[config.mk]
export PLATFORM = ihp-sg13g2
export DESIGN_NAME = bb_seq_engine
export DESIGN_NICKNAME = d
export VERILOG_FILES = /design/src/rtl/bb_seq_engine.sv
export SDC_FILE = /design/constraint.sdc
export NUM_CORES = 1
export LEC_CHECK = 0
export ABC_CLOCK_PERIOD_IN_PS = 800
export BUFFER_PORTS_ARGS = -buffer_cell sg13g2_buf_2
export CAP_MARGIN = 10
export CORE_MARGIN = 25
export CORE_UTILIZATION = 50
export DETAILED_ROUTE_END_ITERATION = 10
export PLACE_DENSITY_LB_ADDON = 0.12
export SLEW_MARGIN = 40
export SYNTH_ARGS = -nofsm -noshare
export SYNTH_HDL_FRONTEND = slang
export SYNTH_SLANG_ARGS = --single-unit
[constraint.sdc]
create_clock -name CLK -period 0.8 [get_ports CLK]
set_input_delay 0.04 -clock CLK [delete_from_list [all_inputs] [get_ports CLK]]
set_output_delay 0.04 -clock CLK [all_outputs]
set_load 0.01 [all_outputs]
[src/rtl/bb_seq_engine.sv]
// Op-ring sequencer with per-channel request queues and round-robin grant arbitration.
// Optional sticky overflow flag ERR is built only when BB_ERR_EN is defined.
module bb_seq_engine #(
  parameter int NCH    = 2,
  parameter int NOPS   = 4,
  parameter int CNT_W  = 4,
  parameter int MAXQ   = 7,
  parameter int DATA_W = 3
) (
  input  logic                    CLK,
  input  logic                    RST,
  input  logic                    STALL,
  input  logic                    OPCH,
  input  logic [NCH-1:0]          REQ,
  output logic [NCH-1:0]          ACK,
  output logic [NCH-1:0]          DONE,
  output logic [NCH*DATA_W-1:0]   DATA,
  output logic [NOPS-1:0]         OPS,
  output logic                    TEST,
  output logic                    WRAP,
  output logic                    BUSY,
  output logic                    ERR
);

  localparam int QW = $clog2(MAXQ + 1);
  localparam int OW = $clog2(NOPS);
  localparam int PW = (NCH > 1) ? $clog2(NCH) : 1;

  typedef enum logic [0:0] {IDLE, RUN} state_t;

  state_t              state;
  logic [OW-1:0]       op;
  logic [OW-1:0]       nxt_op;
  logic [NOPS-1:0]     ops_q;
  logic [CNT_W-1:0]    cnt;
  logic [QW-1:0]       q [NCH];
  logic [PW-1:0]       ptr;
  logic [NCH-1:0]      grant;
  logic [NCH-1:0]      ack_q;
  logic [NCH-1:0]      done_q;
  logic [NCH*DATA_W-1:0] data_q;
  logic                err_q;
  logic                busy;
  logic                found;
  int                  gidx;
  int                  idx;

  always_comb begin
    nxt_op = op;
    if (OPCH) nxt_op = (op == OW'(NOPS - 1)) ? '0 : op + OW'(1);
    else      nxt_op = (op == '0) ? OW'(NOPS - 1) : op - OW'(1);
  end

  always_ff @(posedge CLK or posedge RST) begin
    if (RST) begin
      state <= IDLE;
      op    <= '0;
      ops_q <= '0;
    end else if (!STALL) begin
      case (state)
        IDLE: begin
          state <= RUN;
          op    <= '0;
          ops_q <= NOPS'(1);
        end
        RUN: begin
          op    <= nxt_op;
          ops_q <= NOPS'(1) << nxt_op;
        end
        default: state <= IDLE;
      endcase
    end
  end

  always_ff @(posedge CLK or posedge RST) begin
    if (RST) cnt <= '0;
    else     cnt <= cnt + CNT_W'(1);
  end

  // Round-robin search starts one past the last granted channel.
  always_comb begin
    grant = '0;
    found = 1'b0;
    gidx  = 0;
    idx   = 0;
    if (!STALL) begin
      for (int k = 1; k <= NCH; k++) begin
        idx = (int'(ptr) + k) % NCH;
        if (!found && q[idx] != '0) begin
          grant[idx] = 1'b1;
          found      = 1'b1;
          gidx       = idx;
        end
      end
    end
  end

  always_ff @(posedge CLK or posedge RST) begin
    if (RST) begin
      for (int i = 0; i < NCH; i++) q[i] <= '0;
      ptr    <= PW'(NCH - 1);
      ack_q  <= '0;
      done_q <= '0;
      data_q <= '0;
    end else begin
      ack_q <= grant;
      if (found) ptr <= PW'(gidx);
      for (int i = 0; i < NCH; i++) begin
        // A request arriving at a full queue is dropped unless the same edge grants.
        if (REQ[i] && !grant[i]) begin
          if (q[i] != QW'(MAXQ)) q[i] <= q[i] + QW'(1);
        end else if (!REQ[i] && grant[i]) begin
          q[i] <= q[i] - QW'(1);
        end
        done_q[i] <= grant[i] && !REQ[i] && (q[i] == QW'(1));
        if (grant[i])
          data_q[i*DATA_W +: DATA_W] <= data_q[i*DATA_W +: DATA_W] + DATA_W'(1);
      end
    end
  end

`ifdef BB_ERR_EN
  logic ovf;

  always_comb begin
    ovf = 1'b0;
    for (int i = 0; i < NCH; i++)
      if (REQ[i] && !grant[i] && q[i] == QW'(MAXQ)) ovf = 1'b1;
  end

  always_ff @(posedge CLK or posedge RST) begin
    if (RST)      err_q <= 1'b0;
    else if (ovf) err_q <= 1'b1;
  end
`else
  assign err_q = 1'b0;
`endif

  always_comb begin
    busy = |ack_q;
    for (int i = 0; i < NCH; i++)
      if (q[i] != '0) busy = 1'b1;
  end

  assign ACK  = ack_q;
  assign DONE = done_q;
  assign DATA = data_q;
  assign OPS  = ops_q;
  assign TEST = (cnt == '0);
  assign WRAP = &cnt;
  assign BUSY = busy;
  assign ERR  = err_q;

endmodule
# == Word-level counts from Yosys, hierarchy flattened ==
# Index checks and enable logic that the tools add are counted.
# classes
bitwise,6
n_eq_ne,7
shift,1
addsub,11
reduce_logical,26
order_cmp,6
n_mux,34
# op_table
op,n
32-bit by 2-bit greater-or-equal comparator with 1-bit output (second input constant),2
32-bit NOT,2
3-bit two-way mux,12
2-bit two-way mux,7
3-bit by 1-bit adder with 3-bit output (second input constant),4
3-bit nonzero test,4
1-bit two-way mux,11
1-bit logical AND,9
4-bit case mux with 2 select lines,1
3-bit by 1-bit == test with 1-bit output (second input constant),2
2-bit by 3-bit < comparator with 1-bit output (second input constant),2
3-bit != test (second input constant),2
3-bit by 1-bit subtractor with 3-bit output (second input constant),2
1-bit zero test,5
4-bit by 1-bit adder with 4-bit output (second input constant),1
2-bit by 1-bit greater-or-equal comparator with 1-bit output (second input constant),2
4-bit zero test,1
2-bit by 1-bit != test with 1-bit output (second input constant),2
2-bit case mux with 2 select lines,1
2-bit AND reduction,2
4-bit AND reduction,1
2-bit nonzero test,2
1-bit by 2-bit << shifter with 4-bit output (first input constant),1
1-bit adder (second input constant),2
other kinds (9),11
# word_totals
reg_bits,28
out_inout_bits,18

# == Depth between registers and ports, before layout ==
# Gate-level depths: netlist (run 1).
# depth
word_depth,17
mapped_depth,6

# == Least setup slack after synthesis (run 1) ==
# Ideal clock, no wire load.
# synth_path
path_type,flip-flop to flip-flop
startpoint,register q[4] in the netlist's numbering
endpoint,register data_q[5] (netlist: DATA[5])
setup_time_ps,123
period_less_slack_ps,917
path_buffers,2
setup_slack_ps,-117
arrival_ps,794
stages_incl_launch_ff,7
cell_sequence,dfrbpq_1 > buf_8 > or4_1 > buf_4 > a21oi_2 > nand3_1 > xnor2_1
# synth_via
elab_chain_cells,10
elab_cells_between_ends,17
cone_classes,mux (12); bitwise (1); reduce/logical (4)
# synth_rtl
item,line_no,source
start: declaration,36,logic [QW-1:0] q [NCH];
start signal: indexed assignment,113,q[i] <= q[i] - QW'(1);
3-bit two-way mux (implied by the code) (3 in a row),89,if (!found && q[idx] != '0) begin
3-bit nonzero test,89,
1-bit two-way mux,89,
1-bit two-way mux,86,if (!STALL) begin
1-bit zero test,89,
1-bit logical AND,89,
2-bit two-way mux (*),89,
2-bit two-way mux (*),86,
via grant[1],38,logic [NCH-1:0] grant;
end signal: indexed assignment,117,data_q[i*DATA_W +: DATA_W] <= data_q[i*DATA_W +: DATA_W] + DATA_W'(1);
end: declaration,41,logic [NCH*DATA_W-1:0] data_q;
# The timed path passes the listed nets; every way through them passes the cells marked *. The select of a mux whose other input is x is not followed.
# A chain may end at the register's enable or synchronous reset.

# == Final worst setup path (run 1) ==
# layout_path
startpoint,register q[5] in the netlist's numbering
endpoint,output BUSY
# layout_via
elab_chain_cells,3
# layout_rtl
item,line_no,source
3-bit nonzero test,142,if (q[i] != '0) busy = 1'b1;
1-bit two-way mux (2 in a row),142,
end: declaration,21,"output logic BUSY,"
# No other way between the ends.

==> impl_metrics.xml, run 1 <==
<?xml version="1.0" encoding="UTF-8"?>
<metrics>
  <group name="sta">
    <metric name="worst_slack" unit="ns">-0.172</metric>
    <metric name="grt_setup_unrepaired" unit="">true</metric>
    <metric name="min_period_over_period" unit="%">122</metric>
    <metric name="max-slew-margin-rel" unit="%">91.2</metric>
    <metric name="drv_fanout" unit="">0</metric>
    <metric name="final-hold-violation-count" unit="">0</metric>
    <metric name="max_freq" unit="MHz">1030</metric>
    <metric name="skew" unit="ns">0.00348</metric>
    <metric name="slew_viol_final" unit="">0</metric>
    <metric name="worst-slew-pin-transition" unit="ns">0.222</metric>
    <metric name="setup_violating_endpoint_count_in_the_final_report" unit="">17</metric>
    <metric name="finalWorstPathRequiredPeriod" unit="ns">0.972</metric>
  </group>
  <group name="detailed_routing">
    <metric name="detailroute.via_count" unit="">1162</metric>
    <metric name="total_routed_length" unit="mm">4.44</metric>
    <metric name="first_pass_iters" unit="">4</metric>
    <metric name="dr.first_iter.drc_count" unit="">84</metric>
    <metric name="metal3_length" unit="mm">2.00</metric>
    <metric name="drcViolationCount" unit="">0</metric>
    <metric name="postRouteAntennaNets" unit="">0</metric>
    <metric name="wl_metal2" unit="mm">2.32</metric>
    <metric name="vias_per_cell" unit="">5.84</metric>
    <metric name="dr_wl_metal4" unit="um">110</metric>
    <metric name="mean_routed_wirelength_per_cell" unit="um">22.3</metric>
  </group>
  <group name="die">
    <metric name="core_box_area" unit="mm^2">0.00483</metric>
    <metric name="core.rowCount" unit="">18</metric>
    <metric name="top_level_ports" unit="">24</metric>
    <metric name="die-height" unit="um">122</metric>
    <metric name="tap_cells" unit="">0</metric>
    <metric name="die_width" unit="um">122</metric>
    <metric name="die-area" unit="mm^2">0.0148</metric>
    <metric name="initial_utilization" unit="%">53.0</metric>
  </group>
  <group name="place">
    <metric name="port_buffers" unit="">22</metric>
    <metric name="placedInstanceArea" unit="mm^2">0.00287</metric>
    <metric name="dp_worst_setup_slack" unit="ns">-0.106</metric>
    <metric name="dp_hpwl" unit="mm">3.39</metric>
    <metric name="place.gp.congestion" unit="">0.505</metric>
  </group>
  <group name="logic_synthesis">
    <metric name="yosysUniqueCellTypes" unit="">33</metric>
    <metric name="synthFlopType" unit="">sg13g2_dfrbpq_1</metric>
    <metric name="synthesis.yosys.warnings" unit="">1</metric>
    <metric name="postSynthRegisterBits" unit="">28</metric>
    <metric name="syn_nets" unit="">151</metric>
    <metric name="synth_cells" unit="">145</metric>
    <metric name="synthesis.area" unit="mm^2">0.00256</metric>
    <metric name="ys_seq_area_share" unit="%">53.5</metric>
    <metric name="post_synth.cell_area_avg" unit="um^2">17.7</metric>
  </group>
  <group name="setup_path">
    <metric name="timing.critical_path.slowest_cell_delay" unit="ns">0.20</metric>
    <metric name="class_of_the_most_critical_setup_path" unit="">reg -&gt; out</metric>
    <metric name="worst_setup_path_end_kind" unit="">primary output</metric>
    <metric name="slowest_stage" unit="">sg13g2_dfrbpq_2</metric>
    <metric name="timing.critical_path.required" unit="ns">0.76</metric>
    <metric name="worst_setup_path_start_kind" unit="">flip-flop</metric>
    <metric name="critPathMostFrequentCell" unit="">sg13g2_buf_2</metric>
    <metric name="worst_path_arrival" unit="ns">0.93</metric>
    <metric name="critical_path.max_fanout" unit="">3</metric>
    <metric name="path_cells" unit="">buf_2 -&gt; or3_2 -&gt; or4_1 -&gt; buf_2</metric>
  </group>
  <group name="power_and_ir_drop">
    <metric name="worst_ir_drop_vdd" unit="mV">6.69</metric>
    <metric name="power.switching" unit="uW">942</metric>
    <metric name="sw_frac_of_total" unit="%">23.5</metric>
    <metric name="total_power" unit="uW">4000</metric>
    <metric name="power.sequential.fraction" unit="%">62.9</metric>
    <metric name="power_density" unit="mW/mm^2">1290</metric>
    <metric name="power.share.clock" unit="%">12.8</metric>
    <metric name="power_leakage" unit="uW">0.126</metric>
    <metric name="comb_power_share" unit="%">24.3</metric>
    <metric name="p_int" unit="uW">3060</metric>
  </group>
  <group name="finish">
    <metric name="multi_input_comb_area" unit="mm^2">0.00108</metric>
    <metric name="layout-drive-gt1-share" unit="%">26.6</metric>
    <metric name="insertedDiodeCount" unit="">0</metric>
    <metric name="fillCellCount" unit="">242</metric>
    <metric name="postLayoutCoreUtil" unit="%">64.2</metric>
    <metric name="area_delta_synth_final" unit="%">21.1</metric>
    <metric name="final_common_cell" unit="">sg13g2_buf_2</metric>
    <metric name="final-seq-area" unit="mm^2">0.00138</metric>
    <metric name="finish.net_count" unit="">207</metric>
    <metric name="layout_common_cells" unit="">27 x sg13g2_buf_2, 26 x sg13g2_buf_1, 21 x sg13g2_dfrbpq_1</metric>
    <metric name="final_area" unit="mm^2">0.00310</metric>
  </group>
  <group name="outcome">
    <metric name="violations" unit="">setup timing</metric>
    <metric name="result_of_the_run" unit="">finished, violations left</metric>
  </group>
  <group name="grt">
    <metric name="grt.total_usage" unit="%">4.33</metric>
    <metric name="grt_first_pass_wirelength" unit="mm">7.04</metric>
    <metric name="grt.overflow.total" unit="">0</metric>
    <metric name="grt_max_degree" unit="">9</metric>
    <metric name="antenna_found_initial" unit="">0</metric>
    <metric name="first_global_vias" unit="">1174</metric>
  </group>
  <group name="cts">
    <metric name="insertion_delay" unit="ns">0.20</metric>
    <metric name="tritoncts.num_buffers" unit="">5</metric>
    <metric name="cts.sink_count" unit="">28</metric>
    <metric name="htree_levels" unit="">2</metric>
    <metric name="clock-root-buffer" unit="">sg13g2_buf_4</metric>
    <metric name="worst_setup_hold_path_clk_slew" unit="ns">0.05</metric>
    <metric name="tritoncts" unit="">done</metric>
    <metric name="ctsLongestPathBuffers" unit="">2</metric>
  </group>
  <group name="run">
    <metric name="timing.max_cap.violations" unit="">0</metric>
  </group>
  <group name="worst_hold_path">
    <metric name="min_delay_path_class" unit="">in -&gt; reg</metric>
  </group>
</metrics>
## final timing paths
check	startpoint	endpoint	slack, ns	cells past startpoint
setup reg to reg	q[5]	DATA[5]	-0.17	5
max in group asynchronous	RST	cnt[2]	0.34	3
hold / removal	REQ[1]	DONE[1]	0.12	3
min in group asynchronous	RST	op[1]	0.17	2
hold reg to reg	DATA[5]	DATA[5]	0.28	1
setup / recovery	q[5]	BUSY	-0.17	4
## worst max-delay path: cells and delay by family, from the launching register on
family / cells / cell delay [ns]
simple gates: 2 / 0.36
flops: 1 / 0.20
buf+inv: 2 / 0.17
## layer usage
metal / global-route usage (%) / share of wire [%]
Metal2: 11.0 / 52
Metal3: 6.82 / 45
Metal5: 0 / 0
Metal4: 0 / 2.5
## power groups by stage
stage / sequential (uW) / clock, uW / combinational, uW
after detailed placement: 2530 / 0 / 880
after global routing: 2550 / 578 / 1080
final: 2510 / 513 / 971
after global placement: 2510 / 0 / 852
after CTS: 2510 / 527 / 933
after floorplan: 2570 / 0 / 507
## layout make-up
| cell class | instances | area share, % |
|---|---|---|
| inverters | 12 | 2.11 |
| clock buffers | 5 | 2.34 |
| repair buffers | 56 | 16.0 |
| flip-flops and latches | 28 | 44.6 |
| multi-input cells | 97 | 34.7 |
| tie cells | 1 | 0.234 |
## Yosys cell counts (3+ instances only)
cell type | number | area (um^2)
sg13g2_nand3_1 | 7 | 63.5
sg13g2_nor4_1 | 3 | 32.7
sg13g2_a21o_1 | 4 | 50.8
sg13g2_nor2_1 | 10 | 72.6
sg13g2_nand2_1 | 4 | 29.0
sg13g2_a22oi_1 | 3 | 32.5
sg13g2_nand2b_1 | 5 | 45.4
sg13g2_buf_4 | 3 | 43.5
sg13g2_dfrbpq_1 | 28 | 1370
sg13g2_o21ai_1 | 19 | 172
sg13g2_inv_1 | 12 | 65.3
sg13g2_xor2_1 | 4 | 58.1
sg13g2_a21oi_1 | 9 | 81.6
sg13g2_xnor2_1 | 7 | 102
## what timing repair did
| item | CTS | global route |
|---|---|---|
| setup endpoints to repair | 16 | 22 |
| hold buffers | 0 | 0 |
| resized for setup | 8 | 11 |
| pin swaps | 6 | 10 |
| setup buffers | 5 | 3 |
## state kept, by name (all words and copies together) (netlist names)
name,count
OPS,4
DONE,2
q,6
op,2
DATA,6
ACK,2
cnt,4
ptr,1
state,1
## through the flow
stage                     hold WS, ns  setup TNS [ns]  instances
after global placement          0.273          -0.806        186
after detailed placement        0.275          -0.968        186
after global routing            0.138           -3.09        199
after CTS                       0.115           -2.10        196
final                           0.125           -2.19        199
after floorplan                 0.181          -0.816        145
## cell families (layout without fill, tap and decap cells)
kind of cell              after synthesis  count (layout)  synth area share, %
AOI/OAI and AO/OA                      36              36                 13.7
xor gates and xnor gates               11              11                 6.23
buffers and inverters                  19              73                 6.09
DFF                                    28              28                 53.5
muxes                                   2               2                 1.42
other                                   1               1                0.283
and+or+nand+nor                        48              48                 18.7
Power figures use the tool's default switching activity.
==> run 2: changes to the inputs <==
==> constraint.sdc (replaced) <==
create_clock -name CLK -period 0.8 [get_ports CLK]
set_input_delay 0.16 -clock CLK [delete_from_list [all_inputs] [get_ports CLK]]
set_output_delay 0.16 -clock CLK [all_outputs]
set_load 0.01 [all_outputs]
==> run 2 against run 1 <==
  * The flow still finishes with violations (setup timing)
  * First-iteration DRC count down 14%
  * Global-route usage hardly changed
  * Clock power down 1%
  * Hold slack improved by 0.11 ns
  * Die area unchanged
  * Fmax shrank 9.4%
  * Clock-buffer cell count did not move
  * Sequential power hardly changed
  * Design area increased by 1.5%
  * Utilization up 0.94 points
==> impl_metrics.xml, run 2 (same netlist as run 1, synthesis figures left out) <==
<?xml version="1.0" encoding="UTF-8"?>
<metrics>
  <group name="cts">
    <metric name="tritoncts.num_buffers" unit="">5</metric>
    <metric name="tritoncts" unit="">done</metric>
    <metric name="ctsLongestPathBuffers" unit="">2</metric>
    <metric name="cts_hold_buffers" unit="">0</metric>
    <metric name="htree_levels" unit="">2</metric>
    <metric name="insertion_delay" unit="ns">0.19</metric>
    <metric name="worst_setup_hold_path_clk_slew" unit="ns">0.05</metric>
    <metric name="cts.sink_count" unit="">28</metric>
    <metric name="clock-root-buffer" unit="">sg13g2_buf_4</metric>
  </group>
  <group name="worst_hold_path">
    <metric name="min_delay_path_class" unit="">in -&gt; async</metric>
  </group>
  <group name="sta">
    <metric name="skew" unit="ns">0.00260</metric>
    <metric name="finalWorstPathRequiredPeriod" unit="ns">1.07</metric>
    <metric name="worst-slew-pin-transition" unit="ns">0.178</metric>
    <metric name="slew_viol_final" unit="">0</metric>
    <metric name="grt_setup_unrepaired" unit="">true</metric>
    <metric name="final-hold-violation-count" unit="">0</metric>
    <metric name="setup_violating_endpoint_count_in_the_final_report" unit="">20</metric>
    <metric name="max_freq" unit="MHz">932</metric>
    <metric name="drv_fanout" unit="">0</metric>
    <metric name="min_period_over_period" unit="%">134</metric>
    <metric name="max-slew-margin-rel" unit="%">92.9</metric>
    <metric name="worst_slack" unit="ns">-0.273</metric>
  </group>
  <group name="grt">
    <metric name="first_global_vias" unit="">1188</metric>
    <metric name="grt_max_degree" unit="">9</metric>
    <metric name="grt_first_pass_wirelength" unit="mm">7.10</metric>
    <metric name="antenna_found_initial" unit="">0</metric>
    <metric name="grt.overflow.total" unit="">0</metric>
    <metric name="grt.total_usage" unit="%">4.35</metric>
  </group>
  <group name="power_and_ir_drop">
    <metric name="comb_power_share" unit="%">23.0</metric>
    <metric name="p_int" unit="uW">3020</metric>
    <metric name="sw_frac_of_total" unit="%">23.5</metric>
    <metric name="power.sequential.fraction" unit="%">64.1</metric>
    <metric name="power_leakage" unit="uW">0.123</metric>
    <metric name="worst_ir_drop_vdd" unit="mV">10.1</metric>
    <metric name="power.share.clock" unit="%">12.8</metric>
    <metric name="power_density" unit="mW/mm^2">1250</metric>
    <metric name="power.switching" unit="uW">929</metric>
    <metric name="total_power" unit="uW">3950</metric>
  </group>
  <group name="detailed_routing">
    <metric name="detailroute.via_count" unit="">1206</metric>
    <metric name="first_pass_iters" unit="">4</metric>
    <metric name="total_routed_length" unit="mm">4.53</metric>
    <metric name="drcViolationCount" unit="">0</metric>
    <metric name="vias_per_cell" unit="">5.94</metric>
    <metric name="postRouteAntennaNets" unit="">0</metric>
    <metric name="dr.first_iter.drc_count" unit="">72</metric>
    <metric name="mean_routed_wirelength_per_cell" unit="um">22.3</metric>
  </group>
  <group name="die">
    <metric name="die-height" unit="um">122</metric>
    <metric name="tap_cells" unit="">0</metric>
    <metric name="core_box_area" unit="mm^2">0.00483</metric>
    <metric name="top_level_ports" unit="">24</metric>
    <metric name="initial_utilization" unit="%">53.0</metric>
    <metric name="die_width" unit="um">122</metric>
    <metric name="core.rowCount" unit="">18</metric>
    <metric name="die-area" unit="mm^2">0.0148</metric>
  </group>
  <group name="setup_path">
    <metric name="critPathMostFrequentCell" unit="">sg13g2_buf_2</metric>
    <metric name="timing.reg2reg.setup_slack" unit="ns">-0.22</metric>
    <metric name="timing.reg2reg.worst_path_depth" unit="">6</metric>
    <metric name="critical_path.max_fanout" unit="">2</metric>
    <metric name="path_cells" unit="">buf_2 -&gt; or3_2 -&gt; or4_1 -&gt; buf_2</metric>
    <metric name="regToRegStartpoint" unit="">q[3]</metric>
    <metric name="critPathCapture" unit="">BUSY</metric>
    <metric name="worst_path_arrival" unit="ns">0.91</metric>
    <metric name="timing.critical_path.slowest_cell_delay" unit="ns">0.19</metric>
    <metric name="startpoint" unit="">q[3]</metric>
    <metric name="class_of_the_most_critical_setup_path" unit="">reg -&gt; out</metric>
    <metric name="worst_setup_path_start_kind" unit="">flip-flop</metric>
    <metric name="worst_setup_path_end_kind" unit="">primary output</metric>
    <metric name="timing.critical_path.required" unit="ns">0.64</metric>
    <metric name="critical_path.reg2reg.endpoint" unit="">DATA[5]</metric>
    <metric name="slowest_stage" unit="">sg13g2_dfrbpq_2</metric>
  </group>
  <group name="finish">
    <metric name="layout-drive-gt1-share" unit="%">27.1</metric>
    <metric name="area_delta_synth_final" unit="%">22.9</metric>
    <metric name="insertedDiodeCount" unit="">0</metric>
    <metric name="finish.net_count" unit="">211</metric>
    <metric name="fillCellCount" unit="">248</metric>
    <metric name="layout_common_cells" unit="">28 x sg13g2_buf_2, 28 x sg13g2_buf_1, 21 x sg13g2_dfrbpq_1</metric>
  </group>
  <group name="place">
    <metric name="dp_hpwl" unit="mm">3.33</metric>
    <metric name="dp_worst_setup_slack" unit="ns">-0.198</metric>
    <metric name="port_buffers" unit="">22</metric>
    <metric name="place.gp.congestion" unit="">0.498</metric>
  </group>
  <group name="outcome">
    <metric name="result_of_the_run" unit="">finished, violations left</metric>
    <metric name="violations" unit="">setup timing</metric>
  </group>
  <group name="run">
    <metric name="timing.max_cap.violations" unit="">0</metric>
  </group>
</metrics>
run 2: power by group through the flow:
stage               clock network (uW)  logic [uW]  registers (uW)
global route                       578        1010            2570
floorplan                            0         507            2570
detailed placement                   0         864            2540
finish                             506         909            2530
CTS                                529         890            2530
global placement                     0         851            2530
run 2: worst min path at each step:
stage	end
after floorplan	cnt[1]
after global placement	DATA[5]
after detailed placement	DATA[2]
after CTS	op[1]
after global routing	op[1]
final	op[1]
run 2: timing repair:
item,CTS,global route
resized for setup,13,6
pin swaps,7,6
setup buffers,10,6
endpoints found under the setup margin,18,22
run 2: metrics by stage:
stage	cell area, um^2	TNS, ns	utilization [%]	hold WS (ns)	instances
floorplan	2590	-0.872	-	0.270	145
global placement	2870	-2.17	59.3	0.270	184
detailed placement	2870	-2.55	59.3	0.276	184
CTS	3080	-2.29	63.8	0.223	199
global route	3150	-3.83	65.1	0.224	203
finish	3150	-2.67	65.1	0.231	203
run 2: critical path: cells and delay by family, from the launching register on:
kind                   cells  cell delay (ns)
buffers and inverters      2             0.16
flip-flops                 1             0.19
AND/OR/NAND/NOR            2             0.36
run 2: layout make-up:
class	instances	area, um^2	share of cell area (%)
clock buffers	5	72.6	2.31
inverters	12	67.1	2.13
multi-input cells	97	1070	34.1
flip-flops and latches	28	1380	44.0
tie cells	1	7.26	0.231
repair buffers	60	543	17.2
run 2: per-layer routing:
metal | GRT usage, % | up-vias | routed length, um
Metal1 | - | 634 | -
Metal2 | 10.6 | 540 | 2480
Metal3 | 7.14 | 32 | 1960
Metal4 | 0 | 0 | 92
Metal5 | 0 | - | 0
==> run 3: changes to the inputs <==
--- a/config.mk
+++ b/config.mk
@@ -5,11 +5,12 @@
 export SDC_FILE = /design/constraint.sdc
 export NUM_CORES = 1
 export LEC_CHECK = 0
+export ABC_AREA = 1
 export ABC_CLOCK_PERIOD_IN_PS = 800
 export BUFFER_PORTS_ARGS = -buffer_cell sg13g2_buf_2
 export CAP_MARGIN = 10
 export CORE_MARGIN = 25
-export CORE_UTILIZATION = 50
+export CORE_UTILIZATION = 49
 export DETAILED_ROUTE_END_ITERATION = 10
 export PLACE_DENSITY_LB_ADDON = 0.12
 export SLEW_MARGIN = 40
==> run 3 against run 2 <==
  * First-iteration DRC count decreased by 32%
  * Non-clock buffer count increased by 1
  * Flip-flop and latch count unchanged
  * Largest cell class unchanged
  * Global-route usage decreased by 0.073 points
  * Synthesized cell count decreased by 8.3%
  * Utilization increased by 3.0 points
  * The run still ends with setup timing unresolved
  * Total power increased by 21%
==> impl_metrics.xml, run 3 <==
<?xml version="1.0" encoding="UTF-8"?>
<metrics>
  <group name="setup_path">
    <metric name="worst-path-stages" unit="">5</metric>
    <metric name="critical_path.max_fanout" unit="">2</metric>
    <metric name="slowest_stage" unit="">sg13g2_dfrbpq_2</metric>
    <metric name="worst_setup_path_start_kind" unit="">flip-flop</metric>
    <metric name="path_cells" unit="">nor2_2 -&gt; nand2_2 -&gt; buf_1 -&gt; or4_1 -&gt; buf_2</metric>
    <metric name="critPathCapture" unit="">BUSY</metric>
    <metric name="timing.reg2reg.setup_slack" unit="ns">-0.18</metric>
    <metric name="worst_path_arrival" unit="ns">0.87</metric>
    <metric name="timing.critical_path.max_delay_family" unit="">simple AND/OR/NAND/NOR gates</metric>
    <metric name="critical_path.reg2reg.endpoint" unit="">DATA[2]</metric>
    <metric name="crit_buf_inv" unit="">2</metric>
    <metric name="startpoint" unit="">q[3]</metric>
    <metric name="timing.critical_path.slowest_cell_delay" unit="ns">0.21</metric>
    <metric name="timing.reg2reg.worst_path_depth" unit="">9</metric>
    <metric name="worst_setup_path_end_kind" unit="">primary output</metric>
    <metric name="class_of_the_most_critical_setup_path" unit="">reg -&gt; out</metric>
    <metric name="timing.critical_path.required" unit="ns">0.64</metric>
    <metric name="regToRegStartpoint" unit="">q[1]</metric>
  </group>
  <group name="sta">
    <metric name="worst-slew-pin-transition" unit="ns">0.154</metric>
    <metric name="skew" unit="ns">0.00569</metric>
    <metric name="final-hold-violation-count" unit="">0</metric>
    <metric name="worst_slack" unit="ns">-0.229</metric>
    <metric name="slew_viol_final" unit="">0</metric>
    <metric name="drv_fanout" unit="">0</metric>
    <metric name="grt_setup_unrepaired" unit="">true</metric>
    <metric name="min_period_over_period" unit="%">129</metric>
    <metric name="max_freq" unit="MHz">972</metric>
    <metric name="setup_violating_endpoint_count_in_the_final_report" unit="">17</metric>
    <metric name="max-slew-margin-rel" unit="%">93.8</metric>
    <metric name="hold-worst-slack" unit="ns">0.180</metric>
    <metric name="finalWorstPathRequiredPeriod" unit="ns">1.03</metric>
  </group>
  <group name="place">
    <metric name="placedInstanceArea" unit="mm^2">0.00274</metric>
    <metric name="place.gp.congestion" unit="">0.519</metric>
    <metric name="place.detailed.instances" unit="">180</metric>
    <metric name="dp_worst_setup_slack" unit="ns">-0.135</metric>
    <metric name="port_buffers" unit="">22</metric>
    <metric name="dp_hpwl" unit="mm">3.22</metric>
  </group>
  <group name="logic_synthesis">
    <metric name="leading_post_synthesis_cells_by_instance_count" unit="">28 x sg13g2_dfrbpq_1, 23 x sg13g2_nand2_1, 17 x sg13g2_inv_1, 10 x sg13g2_nand2_2, 9 x sg13g2_nand3_1</metric>
    <metric name="synth_cells" unit="">133</metric>
    <metric name="syn_nets" unit="">139</metric>
    <metric name="post-synth-top-area-fraction" unit="%">58.8</metric>
    <metric name="synthesis.area" unit="mm^2">0.00233</metric>
    <metric name="synthMostInstantiatedCell" unit="">sg13g2_dfrbpq_1</metric>
    <metric name="ys_seq_area_share" unit="%">58.8</metric>
    <metric name="synthesis.yosys.warnings" unit="">1</metric>
    <metric name="synth_top_area_cell" unit="">sg13g2_dfrbpq_1</metric>
    <metric name="postSynthRegisterBits" unit="">28</metric>
    <metric name="post_synth.cell_area_avg" unit="um^2">17.5</metric>
    <metric name="netlist_top_cells_area" unit="">sg13g2_dfrbpq_1 59%, sg13g2_nand2_1 7.2%, sg13g2_nand2_2 4.7%</metric>
    <metric name="synthFlopType" unit="">sg13g2_dfrbpq_1</metric>
    <metric name="yosysUniqueCellTypes" unit="">21</metric>
  </group>
  <group name="die">
    <metric name="core.rowCount" unit="">17</metric>
    <metric name="top_level_ports" unit="">24</metric>
    <metric name="die_width" unit="um">119</metric>
    <metric name="core_box_area" unit="mm^2">0.00438</metric>
    <metric name="tap_cells" unit="">0</metric>
    <metric name="initial_utilization" unit="%">53.2</metric>
    <metric name="die-height" unit="um">119</metric>
    <metric name="die-area" unit="mm^2">0.0142</metric>
  </group>
  <group name="grt">
    <metric name="grt.total_usage" unit="%">4.27</metric>
    <metric name="first_global_vias" unit="">1099</metric>
    <metric name="grt_first_pass_wirelength" unit="mm">6.66</metric>
    <metric name="grt_max_degree" unit="">9</metric>
    <metric name="grt.overflow.total" unit="">0</metric>
    <metric name="antenna_found_initial" unit="">0</metric>
  </group>
  <group name="detailed_routing">
    <metric name="drcViolationCount" unit="">0</metric>
    <metric name="detailroute.via_count" unit="">1036</metric>
    <metric name="postRouteAntennaNets" unit="">0</metric>
    <metric name="first_pass_iters" unit="">4</metric>
    <metric name="vias_per_cell" unit="">5.18</metric>
    <metric name="total_routed_length" unit="mm">4.09</metric>
    <metric name="dr.first_iter.drc_count" unit="">49</metric>
    <metric name="mean_routed_wirelength_per_cell" unit="um">20.4</metric>
  </group>
  <group name="cts">
    <metric name="ctsLongestPathBuffers" unit="">2</metric>
    <metric name="tritoncts" unit="">done</metric>
    <metric name="worst_setup_hold_path_clk_slew" unit="ns">0.08</metric>
    <metric name="htree_levels" unit="">2</metric>
    <metric name="cts.sink_count" unit="">28</metric>
    <metric name="clock-root-buffer" unit="">sg13g2_buf_2</metric>
    <metric name="tritoncts.num_buffers" unit="">5</metric>
    <metric name="insertion_delay" unit="ns">0.21</metric>
  </group>
  <group name="outcome">
    <metric name="result_of_the_run" unit="">finished, violations left</metric>
    <metric name="violations" unit="">setup timing</metric>
  </group>
  <group name="finish">
    <metric name="layout_common_cells" unit="">35 x sg13g2_buf_1, 33 x sg13g2_buf_2, 20 x sg13g2_dfrbpq_1</metric>
    <metric name="fillCellCount" unit="">229</metric>
    <metric name="insertedDiodeCount" unit="">0</metric>
    <metric name="finish.net_count" unit="">206</metric>
    <metric name="layout-drive-gt1-share" unit="%">38.5</metric>
    <metric name="final_common_cell" unit="">sg13g2_buf_1</metric>
    <metric name="finalNonFillerCells" unit="">200</metric>
    <metric name="final_area" unit="mm^2">0.00298</metric>
    <metric name="area_delta_synth_final" unit="%">27.9</metric>
  </group>
  <group name="power_and_ir_drop">
    <metric name="power_density" unit="mW/mm^2">1610</metric>
    <metric name="power_leakage" unit="uW">0.102</metric>
    <metric name="worst_ir_drop_vdd" unit="mV">16.8</metric>
  </group>
  <group name="run">
    <metric name="timing.max_cap.violations" unit="">0</metric>
  </group>
  <group name="worst_hold_path">
    <metric name="min_delay_path_class" unit="">in -&gt; async</metric>
  </group>
</metrics>
-- run 3: cell types whose count changed after synthesis, moves of 4 or more --
cell,change
sg13g2_nand2_2,+10
sg13g2_nand2_1,+19
sg13g2_nand2b_1,-5
sg13g2_a21oi_1,-6
sg13g2_a21o_1,-4
sg13g2_inv_1,+5
sg13g2_nor2_1,-8
sg13g2_o21ai_1,-11
-- run 3: metrics by stage --
stage / utilization, % / power [uW] / TNS, ns
2_1_floorplan: - / 3620 / -0.282
3_3_place_gp: 62.5 / 4170 / -0.742
3_5_place_dp: 62.5 / 4230 / -1.10
4_1_cts: 67.5 / 4790 / -2.17
5_1_grt: 68.1 / 5090 / -3.41
6_report: 68.1 / 4790 / -2.12
-- run 3: worst min-delay path by stage --
stage	to	startpoint	slack, ns
after CTS	DATA[4]	RST	0.17
after floorplan	state	STALL	0.23
after global placement	DATA[2]	DATA[2]	0.27
final	DATA[4]	RST	0.18
after detailed placement	DATA[2]	DATA[2]	0.28
after global routing	DATA[4]	RST	0.16
-- run 3: area by class of cell --
type	count	area (um^2)	share of cell area, %
Timing Repair Buffer	61	494	16.5
Clock buffer	7	59.9	2.01
Sequential cell	28	1390	46.5
Inverter	19	120	4.01
Multi-Input combinational cell	84	916	30.7
Tie cell	1	7.26	0.243
-- run 3: logic make-up (layout without fill, tap and decap cells) --
group           after synthesis  in the layout  synth area share (%)
compound gates               12             12                  4.90
xor+xnor                     12             12                  7.47
buf+inv                      20             87                  5.21
flops                        28             28                  58.8
other cells                   1              1                 0.311
simple gates                 60             60                  23.3
-- run 3: worst reg2reg max path: cells and delay by family (launching register included) --
family / cells / stage delay [ns]
xor+xnor: 1 / 0.08
flops: 1 / 0.21
buf+inv: 2 / 0.18
simple gates: 6 / 0.40
-- run 3: what timing repair did --
item | in CTS | in global routing
setup buffers | 12 | 4
gates resized for setup | 16 | 7
hold buffers | 0 | 0
pin swaps | 12 | 6
endpoints found under the setup margin | 15 | 21
-- run 3: per-layer routing --
layer   share of wire [%]  global-route usage (%)  vias to the layer above  wire, um
Metal1                  -                       -                      573         -
Metal2                 59                    11.2                      453      2400
Metal3                 41                    6.43                       10      1660
Metal4               0.76                       0                        0        31
Metal5                  0                       0                        -         0
-- run 3: power breakdown --
part           switching (uW)  internal, uW
combinational             869           773
clock                     277           154
sequential                185          2530
total                    1330          3460
